[config.mk]
export PLATFORM = asap7
export DESIGN_NAME = cross_bar_rr_flat
export DESIGN_NICKNAME = d
export VERILOG_FILES = /design/src/rtl/cross_bar_rr_if.sv /design/src/rtl/cross_bar_rr.sv /design/src/flat_wrapper.sv
export SDC_FILE = /design/constraint.sdc
export NUM_CORES = 1
export LEC_CHECK = 0
export ABC_CLOCK_PERIOD_IN_PS = 690
export BUFFER_PORTS_ARGS = -buffer_cell BUFx2_ASAP7_75t_R
export CORE_UTILIZATION = 40
export CORNER = TC
export CTS_BUF_LIST = BUFx2_ASAP7_75t_R BUFx4_ASAP7_75t_R BUFx8_ASAP7_75t_R
export DETAILED_ROUTE_END_ITERATION = 7
export HOLD_SLACK_MARGIN = 10.0
export PLACE_DENSITY_LB_ADDON = 0.05
export SYNTH_ARGS = -nofsm -noshare
export SYNTH_HDL_FRONTEND = slang
export SYNTH_SLANG_ARGS = --single-unit
[constraint.sdc]
# times in ps, capacitances in fF
create_clock -name clk -period 690 [get_ports clk]
set_input_delay 0 -clock clk [delete_from_list [all_inputs] [get_ports clk]]
set_output_delay 0 -clock clk [all_outputs]
set_load 2 [all_outputs]
[src/rtl/cross_bar_rr_if.sv]
// rtl/cross_bar_rr_if.sv - req/ack/resp bus bundle for the N x M round-robin crossbar
// Ports (interface signals):
//   m_req/m_addr/m_cmd/m_wdata   master requests into the crossbar
//   m_ack/m_rdata/m_resp         acks and read responses back to masters
//   s_req/s_addr/s_cmd/s_wdata   requests forwarded to slaves
//   s_ack/s_rdata/s_resp         slave accepts and read data
//   err_resp                     sticky per-slave orphan-response flag
// Modports: slave = crossbar view, master = environment (masters + slaves) view.
interface cross_bar_rr_if #(
  parameter int N_MASTERS = 4,
  parameter int N_SLAVES  = 4,
  parameter int ADDR_W    = 32,
  parameter int DATA_W    = 32
);
  logic [N_MASTERS-1:0]        m_req;
  logic [N_MASTERS*ADDR_W-1:0] m_addr;
  logic [N_MASTERS-1:0]        m_cmd;
  logic [N_MASTERS*DATA_W-1:0] m_wdata;
  logic [N_MASTERS-1:0]        m_ack;
  logic [N_MASTERS*DATA_W-1:0] m_rdata;
  logic [N_MASTERS-1:0]        m_resp;
  logic [N_SLAVES-1:0]         s_req;
  logic [N_SLAVES*ADDR_W-1:0]  s_addr;
  logic [N_SLAVES-1:0]         s_cmd;
  logic [N_SLAVES*DATA_W-1:0]  s_wdata;
  logic [N_SLAVES-1:0]         s_ack;
  logic [N_SLAVES*DATA_W-1:0]  s_rdata;
  logic [N_SLAVES-1:0]         s_resp;
  logic [N_SLAVES-1:0]         err_resp;

  modport slave (
    input  m_req, m_addr, m_cmd, m_wdata, s_ack, s_rdata, s_resp,
    output m_ack, m_rdata, m_resp, s_req, s_addr, s_cmd, s_wdata, err_resp
  );

  modport master (
    output m_req, m_addr, m_cmd, m_wdata, s_ack, s_rdata, s_resp,
    input  m_ack, m_rdata, m_resp, s_req, s_addr, s_cmd, s_wdata, err_resp
  );
endinterface

[src/rtl/cross_bar_rr.sv]
// rtl/cross_bar_rr.sv - N-master x M-slave crossbar, round-robin per slave, in-order read return
// Ports:
//   clk      clock
//   reset_n  asynchronous active-low reset
//   bus      cross_bar_rr_if.slave: master side (m_*), slave side (s_*), err_resp
module cross_bar_rr #(
  parameter int N_MASTERS  = 4,
  parameter int N_SLAVES   = 4,
  parameter int ADDR_W     = 32,
  parameter int DATA_W     = 32,
  parameter int RESP_DEPTH = 4
) (
  input  logic          clk,
  input  logic          reset_n,
  cross_bar_rr_if.slave bus
);
  localparam int MW    = $clog2(N_MASTERS);
  localparam int SEL_W = $clog2(N_SLAVES);
  localparam int PW    = $clog2(RESP_DEPTH);
  localparam int CW    = PW + 1;

  typedef enum logic {IDLE, LOCKED} state_e;

  state_e state_q [N_SLAVES];
  state_e state_d [N_SLAVES];
  logic [N_SLAVES-1:0][MW-1:0]                  owner_q, owner_d, rr_q, rr_d;
  logic [N_SLAVES-1:0][RESP_DEPTH-1:0][MW-1:0]  fifo_q, fifo_d;
  logic [N_SLAVES-1:0][PW:0]                    wp_q, wp_d, rp_q, rp_d;
  logic [N_MASTERS-1:0][CW-1:0]                 cnt_q, cnt_d;
  logic [N_MASTERS-1:0][SEL_W-1:0]              oslv_q, oslv_d;
  logic [N_SLAVES-1:0]                          err_q, err_d;

  logic [N_SLAVES-1:0]           full, empty, gv, push, pop;
  logic [N_SLAVES-1:0][MW-1:0]   gidx, head;
  logic [N_SLAVES-1:0]           elig [N_MASTERS];

  logic [N_MASTERS-1:0]          m_ack_c, m_resp_c;
  logic [N_MASTERS*DATA_W-1:0]   m_rdata_c;
  logic [N_SLAVES-1:0]           s_req_c, s_cmd_c;
  logic [N_SLAVES*ADDR_W-1:0]    s_addr_c;
  logic [N_SLAVES*DATA_W-1:0]    s_wdata_c;

  // FIFO status and eligibility. A read is only eligible when the master has
  // no reads in flight elsewhere, so responses to one master never collide.
  always_comb begin
    for (int j = 0; j < N_SLAVES; j++) begin
      empty[j] = (wp_q[j] == rp_q[j]);
      full[j]  = (wp_q[j] == {~rp_q[j][PW], rp_q[j][PW-1:0]});
      head[j]  = fifo_q[j][rp_q[j][PW-1:0]];
    end
    for (int i = 0; i < N_MASTERS; i++) begin
      for (int j = 0; j < N_SLAVES; j++) begin
        elig[i][j] = bus.m_req[i]
                  && (bus.m_addr[i*ADDR_W + ADDR_W - SEL_W +: SEL_W] == SEL_W'(j))
                  && (bus.m_cmd[i]
                      || (((cnt_q[i] == '0) || (oslv_q[i] == SEL_W'(j))) && !full[j]));
      end
    end
  end

  // Per-slave arbiter FSM: IDLE picks round-robin, LOCKED holds the owner.
  always_comb begin
    for (int j = 0; j < N_SLAVES; j++) begin
      gv[j]      = 1'b0;
      gidx[j]    = '0;
      state_d[j] = state_q[j];
      owner_d[j] = owner_q[j];
      rr_d[j]    = rr_q[j];
      if (state_q[j] == LOCKED) begin
        if (elig[owner_q[j]][j]) begin
          gv[j]   = 1'b1;
          gidx[j] = owner_q[j];
        end else begin
          state_d[j] = IDLE;
        end
      end else begin
        // Scan downward so the closest master after rr_q wins (last write wins).
        for (int k = N_MASTERS; k >= 1; k--) begin
          if (elig[(int'(rr_q[j]) + k) % N_MASTERS][j]) begin
            gv[j]   = 1'b1;
            gidx[j] = MW'((int'(rr_q[j]) + k) % N_MASTERS);
          end
        end
      end
      if (!reset_n) gv[j] = 1'b0;
      if (gv[j]) begin
        if (bus.s_ack[j]) begin
          rr_d[j]    = gidx[j];
          state_d[j] = IDLE;
        end else begin
          owner_d[j] = gidx[j];
          state_d[j] = LOCKED;
        end
      end
    end
  end

  // Zero-latency forwarding, acks and response routing.
  always_comb begin
    m_ack_c   = '0;
    m_resp_c  = '0;
    m_rdata_c = '0;
    s_req_c   = '0;
    s_cmd_c   = '0;
    s_addr_c  = '0;
    s_wdata_c = '0;
    for (int j = 0; j < N_SLAVES; j++) begin
      push[j] = gv[j] & bus.s_ack[j] & ~bus.m_cmd[gidx[j]];
      pop[j]  = reset_n & bus.s_resp[j] & ~empty[j];
      if (gv[j]) begin
        s_req_c[j] = 1'b1;
        s_cmd_c[j] = bus.m_cmd[gidx[j]];
        s_addr_c[j*ADDR_W +: ADDR_W]  = bus.m_addr[int'(gidx[j])*ADDR_W +: ADDR_W];
        s_wdata_c[j*DATA_W +: DATA_W] = bus.m_wdata[int'(gidx[j])*DATA_W +: DATA_W];
        if (bus.s_ack[j]) m_ack_c[gidx[j]] = 1'b1;
      end
      if (pop[j]) begin
        m_resp_c[head[j]] = 1'b1;
        m_rdata_c[int'(head[j])*DATA_W +: DATA_W] = bus.s_rdata[j*DATA_W +: DATA_W];
      end
    end
  end

  // ID FIFOs, outstanding-read bookkeeping and the orphan-response flag.
  always_comb begin
    fifo_d = fifo_q;
    wp_d   = wp_q;
    rp_d   = rp_q;
    err_d  = err_q;
    cnt_d  = cnt_q;
    oslv_d = oslv_q;
    for (int j = 0; j < N_SLAVES; j++) begin
      if (push[j]) begin
        fifo_d[j][wp_q[j][PW-1:0]] = gidx[j];
        wp_d[j] = wp_q[j] + 1'b1;
      end
      if (pop[j]) rp_d[j] = rp_q[j] + 1'b1;
      if (bus.s_resp[j] && empty[j]) err_d[j] = 1'b1;
    end
    for (int i = 0; i < N_MASTERS; i++) begin
      for (int j = 0; j < N_SLAVES; j++) begin
        if (push[j] && (gidx[j] == MW'(i))) begin
          cnt_d[i]  = cnt_d[i] + 1'b1;
          oslv_d[i] = SEL_W'(j);
        end
        if (pop[j] && (head[j] == MW'(i))) cnt_d[i] = cnt_d[i] - 1'b1;
      end
    end
  end

  always_ff @(posedge clk or negedge reset_n) begin
    if (!reset_n) begin
      state_q <= '{default: IDLE};
      owner_q <= '0;
      rr_q    <= {N_SLAVES{MW'(N_MASTERS - 1)}};
      fifo_q  <= '0;
      wp_q    <= '0;
      rp_q    <= '0;
      cnt_q   <= '0;
      oslv_q  <= '0;
      err_q   <= '0;
    end else begin
      state_q <= state_d;
      owner_q <= owner_d;
      rr_q    <= rr_d;
      fifo_q  <= fifo_d;
      wp_q    <= wp_d;
      rp_q    <= rp_d;
      cnt_q   <= cnt_d;
      oslv_q  <= oslv_d;
      err_q   <= err_d;
    end
  end

  assign bus.m_ack    = m_ack_c;
  assign bus.m_resp   = m_resp_c;
  assign bus.m_rdata  = m_rdata_c;
  assign bus.s_req    = s_req_c;
  assign bus.s_cmd    = s_cmd_c;
  assign bus.s_addr   = s_addr_c;
  assign bus.s_wdata  = s_wdata_c;
  assign bus.err_resp = err_q;
endmodule

[src/flat_wrapper.sv]
// flat-port wrapper written by rule: the top's interface ports become plain ports
module cross_bar_rr_flat 
#(
  parameter int N_MASTERS  = 4,
  parameter int N_SLAVES   = 4,
  parameter int ADDR_W     = 32,
  parameter int DATA_W     = 32,
  parameter int RESP_DEPTH = 4
)
  (clk, reset_n, bus_m_req, bus_m_addr, bus_m_cmd, bus_m_wdata, bus_s_ack, bus_s_rdata, bus_s_resp, bus_m_ack, bus_m_rdata, bus_m_resp, bus_s_req, bus_s_addr, bus_s_cmd, bus_s_wdata, bus_err_resp);
  cross_bar_rr_if #(.N_MASTERS(N_MASTERS), .N_SLAVES(N_SLAVES), .ADDR_W(ADDR_W), .DATA_W(DATA_W)) bus_i ();
  input  logic clk;
  input  logic reset_n;
  input wire logic [$bits(bus_i.m_req)-1:0] bus_m_req;
  input wire logic [$bits(bus_i.m_addr)-1:0] bus_m_addr;
  input wire logic [$bits(bus_i.m_cmd)-1:0] bus_m_cmd;
  input wire logic [$bits(bus_i.m_wdata)-1:0] bus_m_wdata;
  input wire logic [$bits(bus_i.s_ack)-1:0] bus_s_ack;
  input wire logic [$bits(bus_i.s_rdata)-1:0] bus_s_rdata;
  input wire logic [$bits(bus_i.s_resp)-1:0] bus_s_resp;
  output wire logic [$bits(bus_i.m_ack)-1:0] bus_m_ack;
  output wire logic [$bits(bus_i.m_rdata)-1:0] bus_m_rdata;
  output wire logic [$bits(bus_i.m_resp)-1:0] bus_m_resp;
  output wire logic [$bits(bus_i.s_req)-1:0] bus_s_req;
  output wire logic [$bits(bus_i.s_addr)-1:0] bus_s_addr;
  output wire logic [$bits(bus_i.s_cmd)-1:0] bus_s_cmd;
  output wire logic [$bits(bus_i.s_wdata)-1:0] bus_s_wdata;
  output wire logic [$bits(bus_i.err_resp)-1:0] bus_err_resp;
  assign bus_i.m_req = bus_m_req;
  assign bus_i.m_addr = bus_m_addr;
  assign bus_i.m_cmd = bus_m_cmd;
  assign bus_i.m_wdata = bus_m_wdata;
  assign bus_i.s_ack = bus_s_ack;
  assign bus_i.s_rdata = bus_s_rdata;
  assign bus_i.s_resp = bus_s_resp;
  assign bus_m_ack = bus_i.m_ack;
  assign bus_m_rdata = bus_i.m_rdata;
  assign bus_m_resp = bus_i.m_resp;
  assign bus_s_req = bus_i.s_req;
  assign bus_s_addr = bus_i.s_addr;
  assign bus_s_cmd = bus_i.s_cmd;
  assign bus_s_wdata = bus_i.s_wdata;
  assign bus_err_resp = bus_i.err_resp;
  cross_bar_rr #(.N_MASTERS(N_MASTERS), .N_SLAVES(N_SLAVES), .ADDR_W(ADDR_W), .DATA_W(DATA_W), .RESP_DEPTH(RESP_DEPTH)) u_core (.clk(clk), .reset_n(reset_n), .bus(bus_i));
endmodule
==> results.md, run 1 <==
* Largest family of logic cells by synthesized area: compound AO/OA/AOI/OAI gates
* Crit path launch: u_core.rp_q[10]$_DFFE_PN0P_
* Final Wtd Congestion at between 0.6 and 0.7
* Commonest cells post-synth: AND2x2 (685), OA211x2 (419), AO21x1 (416), BUFx2 (302), OR3x1 (246)
* Dpl hpwl at between 10000 and 15000 um
* Synth Cell Area at roughly 330 sq um
* FF+latch count, synth at 100
* DRT iter0 DRCs at between 1000 and 1500
* Compound-Gate Fraction of Synth Area at slightly below 40%
* GRT overflow at 0
* CTS tree: done
* Synth top area share at a little under a fifth
* CTS Root Cell: BUFx8
* Total Power at 0.00313 W
* Status: finished clean
* Post-synthesis instance total at between 3000 and 4000
* Length in cells of the worst reg-to-reg path at 14
* Worst hold-check path type: input pin to asynchronous set/reset pin
* CP Buf/Inv Count at 2
* Buffers added on ports at 801
* Fin area at slightly below 400 sq um
* Filler Cell Count at around 4700
* Final-stage net count at 4269
* CTS Buf Count at 9
* Adder-cell share of the synthesized area at less than 1%
* Critical-path top delay cell: DFFASRHQNx1
* CP max FO at 69
* Top_reg_cell synth: DFFASRHQNx1
* Worst-Skew Late Latency at ~60 ps
* Row count at 106
* Avg Cell Area, Syn at around 0.10 sq um
* Yosys cell types at 51
* Multi-input logic area at around 260 sq um
* Sequential fraction of the synthesis area at 11.4%
* Core area at roughly 820 sq um
* Synth top area cells: AND2x2 (18%), OA211x2 (15%), DFFASRHQNx1 (11%), AO21x1 (11%), BUFx2 (6.6%)
* Io pins at between 800 and 900
* Reg2reg setup slack at between 80 and 90 ps
* GRT Util Overall at 17.4%
* Inserted Diodes at 0
* Vias/cell at between 8 and 9
* Req. time, crit path at around 690 ps
* Final hold violations at 0
* Sequential Area at 37.9 sq um
* Worst setup margin at approximately 20 ps
* Routed len/inst at roughly 3.5 um
* DRC viols at 0
* Post-synth top area cell: AND2x2
* DRT Pass-1 Iters at 6
* Final wirelength at 14500 um
* RR Endpoint: u_core.cnt_q[8]$_DFF_PN0_
* Worst Tran Pin Value at approximately 310 ps
* Area after DPL at slightly below 400 sq um
* Max clock buf depth at 2
* Critical path arrival at approximately 670 ps
* Die extent in x at a little over 30 um
* CP Capture Type: output pin
* Worst path cell trace: XNOR2x2 > AO32x1 > AOI211x1 > OA21x2 > OA33x2 > AND3x1 > AO21x2 > BUFx3 > OR3x1 > OA211x2 > BUFx2
* Sum Neg Setup Slack at 0 ps
* Routed Antenna Nets at 0
* Clock-pin slew on the worst setup and hold paths at ~20 ps
* P&R area growth vs syn at 17.1%
* Max VDD drop at ~3.9 mV
* Critical Path Max Stage Delay at 101 ps
* Die H at 30.8 um
* CP delay by family, top: compound AO/OA/AOI/OAI gates
* Via count at 36900
* Async set-reset flop share out of synthesis at 100%
* Vias in the first global route at approximately 32000
* Setup Viol. Count Final at 0
* Final min period at about 670 ps
* Lkg Pwr at 363 nW
* Clock Skews at ~5.4 ps
* Largest net degree at the start of global routing at around 110
* Fmax achieved at approximately 1500 MHz
* Simple-gate share of the synthesized area at approximately a third
* Launching point of the worst reg2reg path: u_core.rp_q[0]$_DFFE_PN0P_
* Critical path class: register to output pin
* Share of post-route cells with drive strength above 1 at about three fifths
* Fin crit share at 97.1%
* Crit path launch type: register
* Slew margin rel. at 2.81%
* Max-slew violations at 0
* Max Cap Viol at 0
* Most frequent cell after synthesis: AND2x2
* Die outline area at approximately 950 sq um
* H-tree levels at 3
* CTS Sinks at 100
* Initial Util at 40.4%
* Yosys Warn Count at 1
* DP Worst Slack at 84.3 ps
* First-pass GRT wire length at slightly above 20000 um
* XOR/XNOR Fraction of Synth Area at between 4 and 5%
* RSZ-0062 raised after global routing: no
* PwrDens at 8050 mW/mm^2
[power by group]
| group | total, W | switching [W] | internal [W] |
|---|---|---|---|
| sequential | 0.000399 | 0.000111 | 0.000288 |
| combinational | 0.00261 | 0.00130 | 0.00131 |
| clock | 0.000116 | 0.0000626 | 0.0000530 |
[worst min-delay path: stages]
cell and delay (ps):
BUFx2 13, BUFx2 16, BUFx3 26, BUFx3 49
[flip-flops by register name, summed over array words and instances (netlist names)]
register	cells
u_core.cnt_q	12
u_core.rp_q	12
u_core.oslv_q	8
u_core.wp_q	12
u_core.state_q	4
u_core.owner_q	8
u_core.bus.err_resp	4
u_core.rr_q	8
u_core.fifo_q	32
[metrics by stage]
step / utilization, % / instances / hold WS (ps)
2_1_floorplan: - / 3289 / -26.7
3_3_place_gp: 46.8 / 4094 / 19.1
3_5_place_dp: 46.8 / 4094 / 20.0
4_1_cts: 47.2 / 4135 / 10.3
5_1_grt: 47.3 / 4138 / 12.6
6_report: 47.3 / 4138 / 11.3
[kinds of logic after synthesis]
group,Yosys count
compound gates,1147
xor+xnor,99
fa+ha+maj,3
buf+inv,550
flops,100
other cells,2
simple gates,1286
[routing by layer]
metal  up-vias  routed length, um  GRT usage, %
M1       12700                  -             -
M2       19600               4560          35.9
M3        3853               6540          33.4
M4         717               2460          9.19
M5          40                939          6.71
M6           8                 37         0.372
M7           -                 12        0.0815
[area by class of cell]
class | count | area share, %
tie cells | 104 | 1.17
flip-flops and latches | 100 | 9.75
clock inverters | 5 | 0.0825
repair buffers | 879 | 16.8
multi-input cells | 2535 | 67.0
clock buffers | 11 | 0.469
well taps | 266 | 2.00
inverters | 238 | 2.68
[cells in the final DEF, fill, tap and decap left out, types with 23 or more instances in the layout]
master | Yosys | final
OA21x2 | 68 | 68
NAND2x1 | 146 | 146
XOR2x2 | 26 | 26
AND3x1 | 54 | 54
OR4x1 | 38 | 38
NOR2x1 | 41 | 41
AND2x2 | 685 | 685
XNOR2x2 | 59 | 59
DFFASRHQNx1 | 100 | 100
OR2x2 | 25 | 25
TIEHIx1 | 1 | 100
AO32x1 | 33 | 32
OR3x1 | 246 | 246
INVx1 | 237 | 237
BUFx2 | 302 | 826
BUFx3 | 6 | 45
AO221x1 | 88 | 88
AOI21x1 | 23 | 23
OA222x2 | 26 | 26
OA211x2 | 419 | 419
AO21x1 | 416 | 411
[worst max path at each step]
| stage | slack (ps) | cells past startpoint | endpoint |
|---|---|---|---|
| CTS | 47 | 12 | bus_s_wdata[57] |
| detailed placement | 84 | 16 | u_core.cnt_q[8]$_DFF_PN0_ |
| global placement | 90 | 16 | u_core.cnt_q[8]$_DFF_PN0_ |
| floorplan | 136 | 15 | u_core.cnt_q[2]$_DFF_PN0_ |
| global route | 3 | 12 | bus_s_addr[36] |
| finish | 20 | 11 | bus_s_addr[114] |
[timing repair]
| item | CTS | global route |
|---|---|---|
| setup endpoints to repair | 0 | 1 |
| endpoints found under the hold margin | 48 | 0 |
| hold buffers | 25 | 0 |
| resized for setup | 0 | 0 |
| setup buffers | 0 | 3 |
No activity file was read; power rests on OpenSTA's default activity.
==> inputs of run 2 (changes only) <==
--- a/config.mk
+++ b/config.mk
@@ -7,10 +7,10 @@
 export LEC_CHECK = 0
 export ABC_CLOCK_PERIOD_IN_PS = 690
 export BUFFER_PORTS_ARGS = -buffer_cell BUFx2_ASAP7_75t_R
-export CORE_UTILIZATION = 40
+export CORE_AREA = 1 1 26.5 26.7
 export CORNER = TC
-export CTS_BUF_LIST = BUFx2_ASAP7_75t_R BUFx4_ASAP7_75t_R BUFx8_ASAP7_75t_R
 export DETAILED_ROUTE_END_ITERATION = 7
+export DIE_AREA = 0 0 27.5 27.7
 export HOLD_SLACK_MARGIN = 10.0
 export PLACE_DENSITY_LB_ADDON = 0.05
 export SYNTH_ARGS = -nofsm -noshare
==> run 2 against run 1 <==
Effect of this change: the flow now finishes with violations (negative setup slack); critical path depth up 1; sequential cell count stayed put; global-route usage grew 3.0 points; hold slack better by 2.9 ps; non-clock buffer count shrank 3; worst setup slack worse by 26 ps; utilization rose by 13 points; largest power group unchanged.
==> results.md, run 2 (synthesis gave the netlist of run 1 again) <==
* Die extent in x at 27.5 um (was 30.8 um)
* DRT iter0 DRCs at 1301 (was 1100)
* Buffers added on ports at 801 (unchanged)
* Worst setup margin at -6.07 ps (was 19.9 ps)
* Max-slew violations at 0 (unchanged)
* DRC viols at 0 (unchanged)
* DR WL M3 at 6390 um (was 6540 um)
* PwrDens at 8030 mW/mm^2 (was 8050 mW/mm^2)
* Most frequent cells in the layout: BUFx2 (829), AND2x2 (684), OA211x2 (419) (was BUFx2 (826), AND2x2 (685), OA211x2 (419))
* Worst path cell trace: XNOR2x1 > AND4x1 > OR4x1 > AO21x1 > OA211x2 > AO21x2 > BUFx10 > BUFx24 > AND2x2 > OR3x1 > OA211x2 > BUFx2 (was XNOR2x2 > AO32x1 > AOI211x1 > OA21x2 > OA33x2 > AND3x1 > AO21x2 > BUFx3 > OR3x1 > OA211x2 > BUFx2)
* Crit path launch type: register (unchanged)
* Multi-input logic area at 261 sq um (about the same)
* Critical Path Max Stage Delay at 87 ps (was 101 ps)
* CP Capture Point: bus_s_addr[14] (was bus_s_addr[114])
* Length in cells of the worst reg-to-reg path at 14 (unchanged)
* First-pass GRT wire length at 19500 um (was 20500 um)
* Clock-pin slew on the worst setup and hold paths at 21 ps (was 20 ps)
* Final Wtd Congestion at 0.645 (was 0.636)
* Max clock buf depth at 2 (unchanged)
* H-tree levels at 3 (unchanged)
* P&R area growth vs syn at 17.2% (was 17.1%)
* Share of post-route cells with drive strength above 1 at 58.5% (about the same)
* Failing checks: negative setup slack
* RSZ-0062 raised after global routing: yes (was no)
* Core area at 646 sq um (was 822 sq um)
* Sequential Area at 37.9 sq um (unchanged)
* Final Util at 60.3% (was 47.3%)
* Fmax achieved at 1440 MHz (was 1490 MHz)
* Routed len/inst at 3.35 um (was 3.51 um)
* Cell mode on critical path: OA211x2
* DRT Pass-1 Iters at 5 (was 6)
* Final wirelength at 13800 um (was 14500 um)
* Vias/cell at 8.98 (was 8.92)
* Crit path launch: u_core.wp_q[0]$_DFFE_PN0P_ (was u_core.rp_q[10]$_DFFE_PN0P_)
* CP Buf/Inv Count at 3 (was 2)
* GRT overflow at 0 (unchanged)
* Critical path arrival at 696 ps (was 670 ps)
* Max VDD drop at 3.96 mV (was 3.89 mV)
* Final hold violations at 0 (unchanged)
* Lkg Pwr at 366 nW (was 363 nW)
* Final min period at 696 ps (was 670 ps)
* Max FFs per register at 32 (unchanged)
* Fin crit share at 101% (was 97.1%)
* Clock Skews at 5.75 ps (was 5.36 ps)
* CTS Root Cell: BUFx8 (unchanged)
* Launching point of the worst reg2reg path: u_core.rp_q[6]$_DFFE_PN0P_ (was u_core.rp_q[0]$_DFFE_PN0P_)
* Commonest non-fill, non-tap cell in the layout: BUFx2 (unchanged)
* Slew margin rel. at 3.16% (was 2.81%)
* Instance count on the critical path at 12 (was 11)
* CP max FO at 90 (was 69)
* Io pins at 806 (unchanged)
* Worst hold-check path type: input pin to register (was input pin to asynchronous set/reset pin)
* Vias in the first global route at 31700 (was 31900)
* CP delay by family, top: simple AND/OR/NAND/NOR gates (was compound AO/OA/AOI/OAI gates)
* Req. time, crit path at 690 ps (about the same)
* CTS Buf Count at 9 (unchanged)
* Via count at 36900 (about the same)
* Max Cap Viol at 0 (unchanged)
* Reg2reg setup slack at 56 ps (was 84 ps)
* Inserted Diodes at 0 (unchanged)
* Dpl hpwl at 9880 um (was 10400 um)
* Die H at 27.7 um (was 30.8 um)
* Sum Neg Setup Slack at -38.1 ps (was 0 ps)
* RR Endpoint: u_core.cnt_q[8]$_DFF_PN0_ (unchanged)
* Row count at 94 (was 106)
* Critical-path top delay cell: DFFASRHQNx1 (unchanged)
* Worst Tran Pin Value at 310 ps (was 311 ps)
* Initial Util at 51.4% (was 40.4%)
* GRT Util Overall at 20.4% (was 17.4%)
* Filler Cell Count at 3853 (was 4672)
* M2 wire length at 3860 um (was 4560 um)
* Status: finished with violations (was finished clean)
* Worst-Skew Late Latency at 59 ps (about the same)
* Largest net degree at the start of global routing at 132 (was 108)
* Routed Antenna Nets at 0 (unchanged)
* CTS tree: done (unchanged)
* Final-stage net count at 4266 (was 4269)
* CP Capture Type: output pin (unchanged)
* Routed wl M4 at 2630 um (was 2460 um)
* Biggest register: u_core.fifo_q (unchanged)
* Setup Viol. Count Final at 10 (was 0)
* CTS Sinks at 100 (unchanged)
* Die outline area at 762 sq um (was 949 sq um)
* Critical path class: register to output pin (unchanged)
run 2: cell types whose count changed in the layout (fill, tap and decap cells not counted), moves of 2 or more:
cell and delta:
BUFx10 +2, INVx6 +3, INVx2 -3, BUFx3 -11, BUFx24 +3, BUFx2 +3
run 2: how the worst min path moves through the flow:
stage	slack, ps	to	from	cells after the start
2_1_floorplan	-27	u_core.rr_q[0]$_DFFE_PN1P_	reset_n	0
3_3_place_gp	24	u_core.bus.err_resp[3]$_DFFE_PN0P_	bus_s_resp[3]	3
3_5_place_dp	24	u_core.bus.err_resp[3]$_DFFE_PN0P_	bus_s_resp[3]	3
4_1_cts	13	u_core.bus.err_resp[0]$_DFFE_PN0P_	bus_s_resp[0]	5
5_1_grt	14	u_core.bus.err_resp[0]$_DFFE_PN0P_	bus_s_resp[0]	5
6_report	14	u_core.bus.err_resp[0]$_DFFE_PN0P_	bus_s_resp[0]	5
run 2: per-stage QoR:
| step | worst slack (ps) | total power, W | hold WS (ps) | std cells | instance area [sq um] |
|---|---|---|---|---|---|
| finish | -6.07 | 0.00313 | 14.2 | 4105 | 389 |
| global route | -0.287 | 0.00320 | 13.8 | 4105 | 389 |
| floorplan | 136 | 0.00244 | -26.7 | 3289 | 336 |
| CTS | 44.0 | 0.00307 | 12.7 | 4099 | 388 |
| detailed placement | 67.0 | 0.00294 | 24.3 | 4054 | 383 |
| global placement | 74.4 | 0.00292 | 23.7 | 4054 | 383 |
run 2: layout make-up:
cell class | count | share of cell area [%]
Clock buffer | 9 | 0.405
Clock inverter | 7 | 0.240
Tap cell | 236 | 1.77
Sequential cell | 100 | 9.74
Timing Repair Buffer | 876 | 17.0
Multi-Input combinational cell | 2535 | 67.0
Inverter | 238 | 2.68
Tie cell | 104 | 1.17
run 2: where the power goes:
group / internal, W / switching [W] / total (W)
registers: 0.000288 / 0.000103 / 0.000391
logic: 0.00132 / 0.00129 / 0.00261
clock network: 0.0000510 / 0.0000706 / 0.000122
run 2: worst register-to-register path: cells and delay by family (launching register included):
family,cells,stage delay [ps]
DFF,1,93
and+or+nand+nor,4,184
AOI/OAI and AO/OA,6,208
xor gates and xnor gates,4,131
run 2: timing repair:
item	CTS	global route
setup buffers	0	3
setup endpoints to repair	0	34
endpoints found under the hold margin	68	0
hold buffers	29	0
gates resized for setup	0	1
run 2: per-layer routing:
metal	part of all wire (%)	track usage (%)	vias to the layer above
M1	-	-	12700
M2	28	41.1	19200
M3	46	41.1	4232
M4	19	10.8	714
M5	6.2	6.51	20
M6	0.15	0.194	4
M7	0	0	-
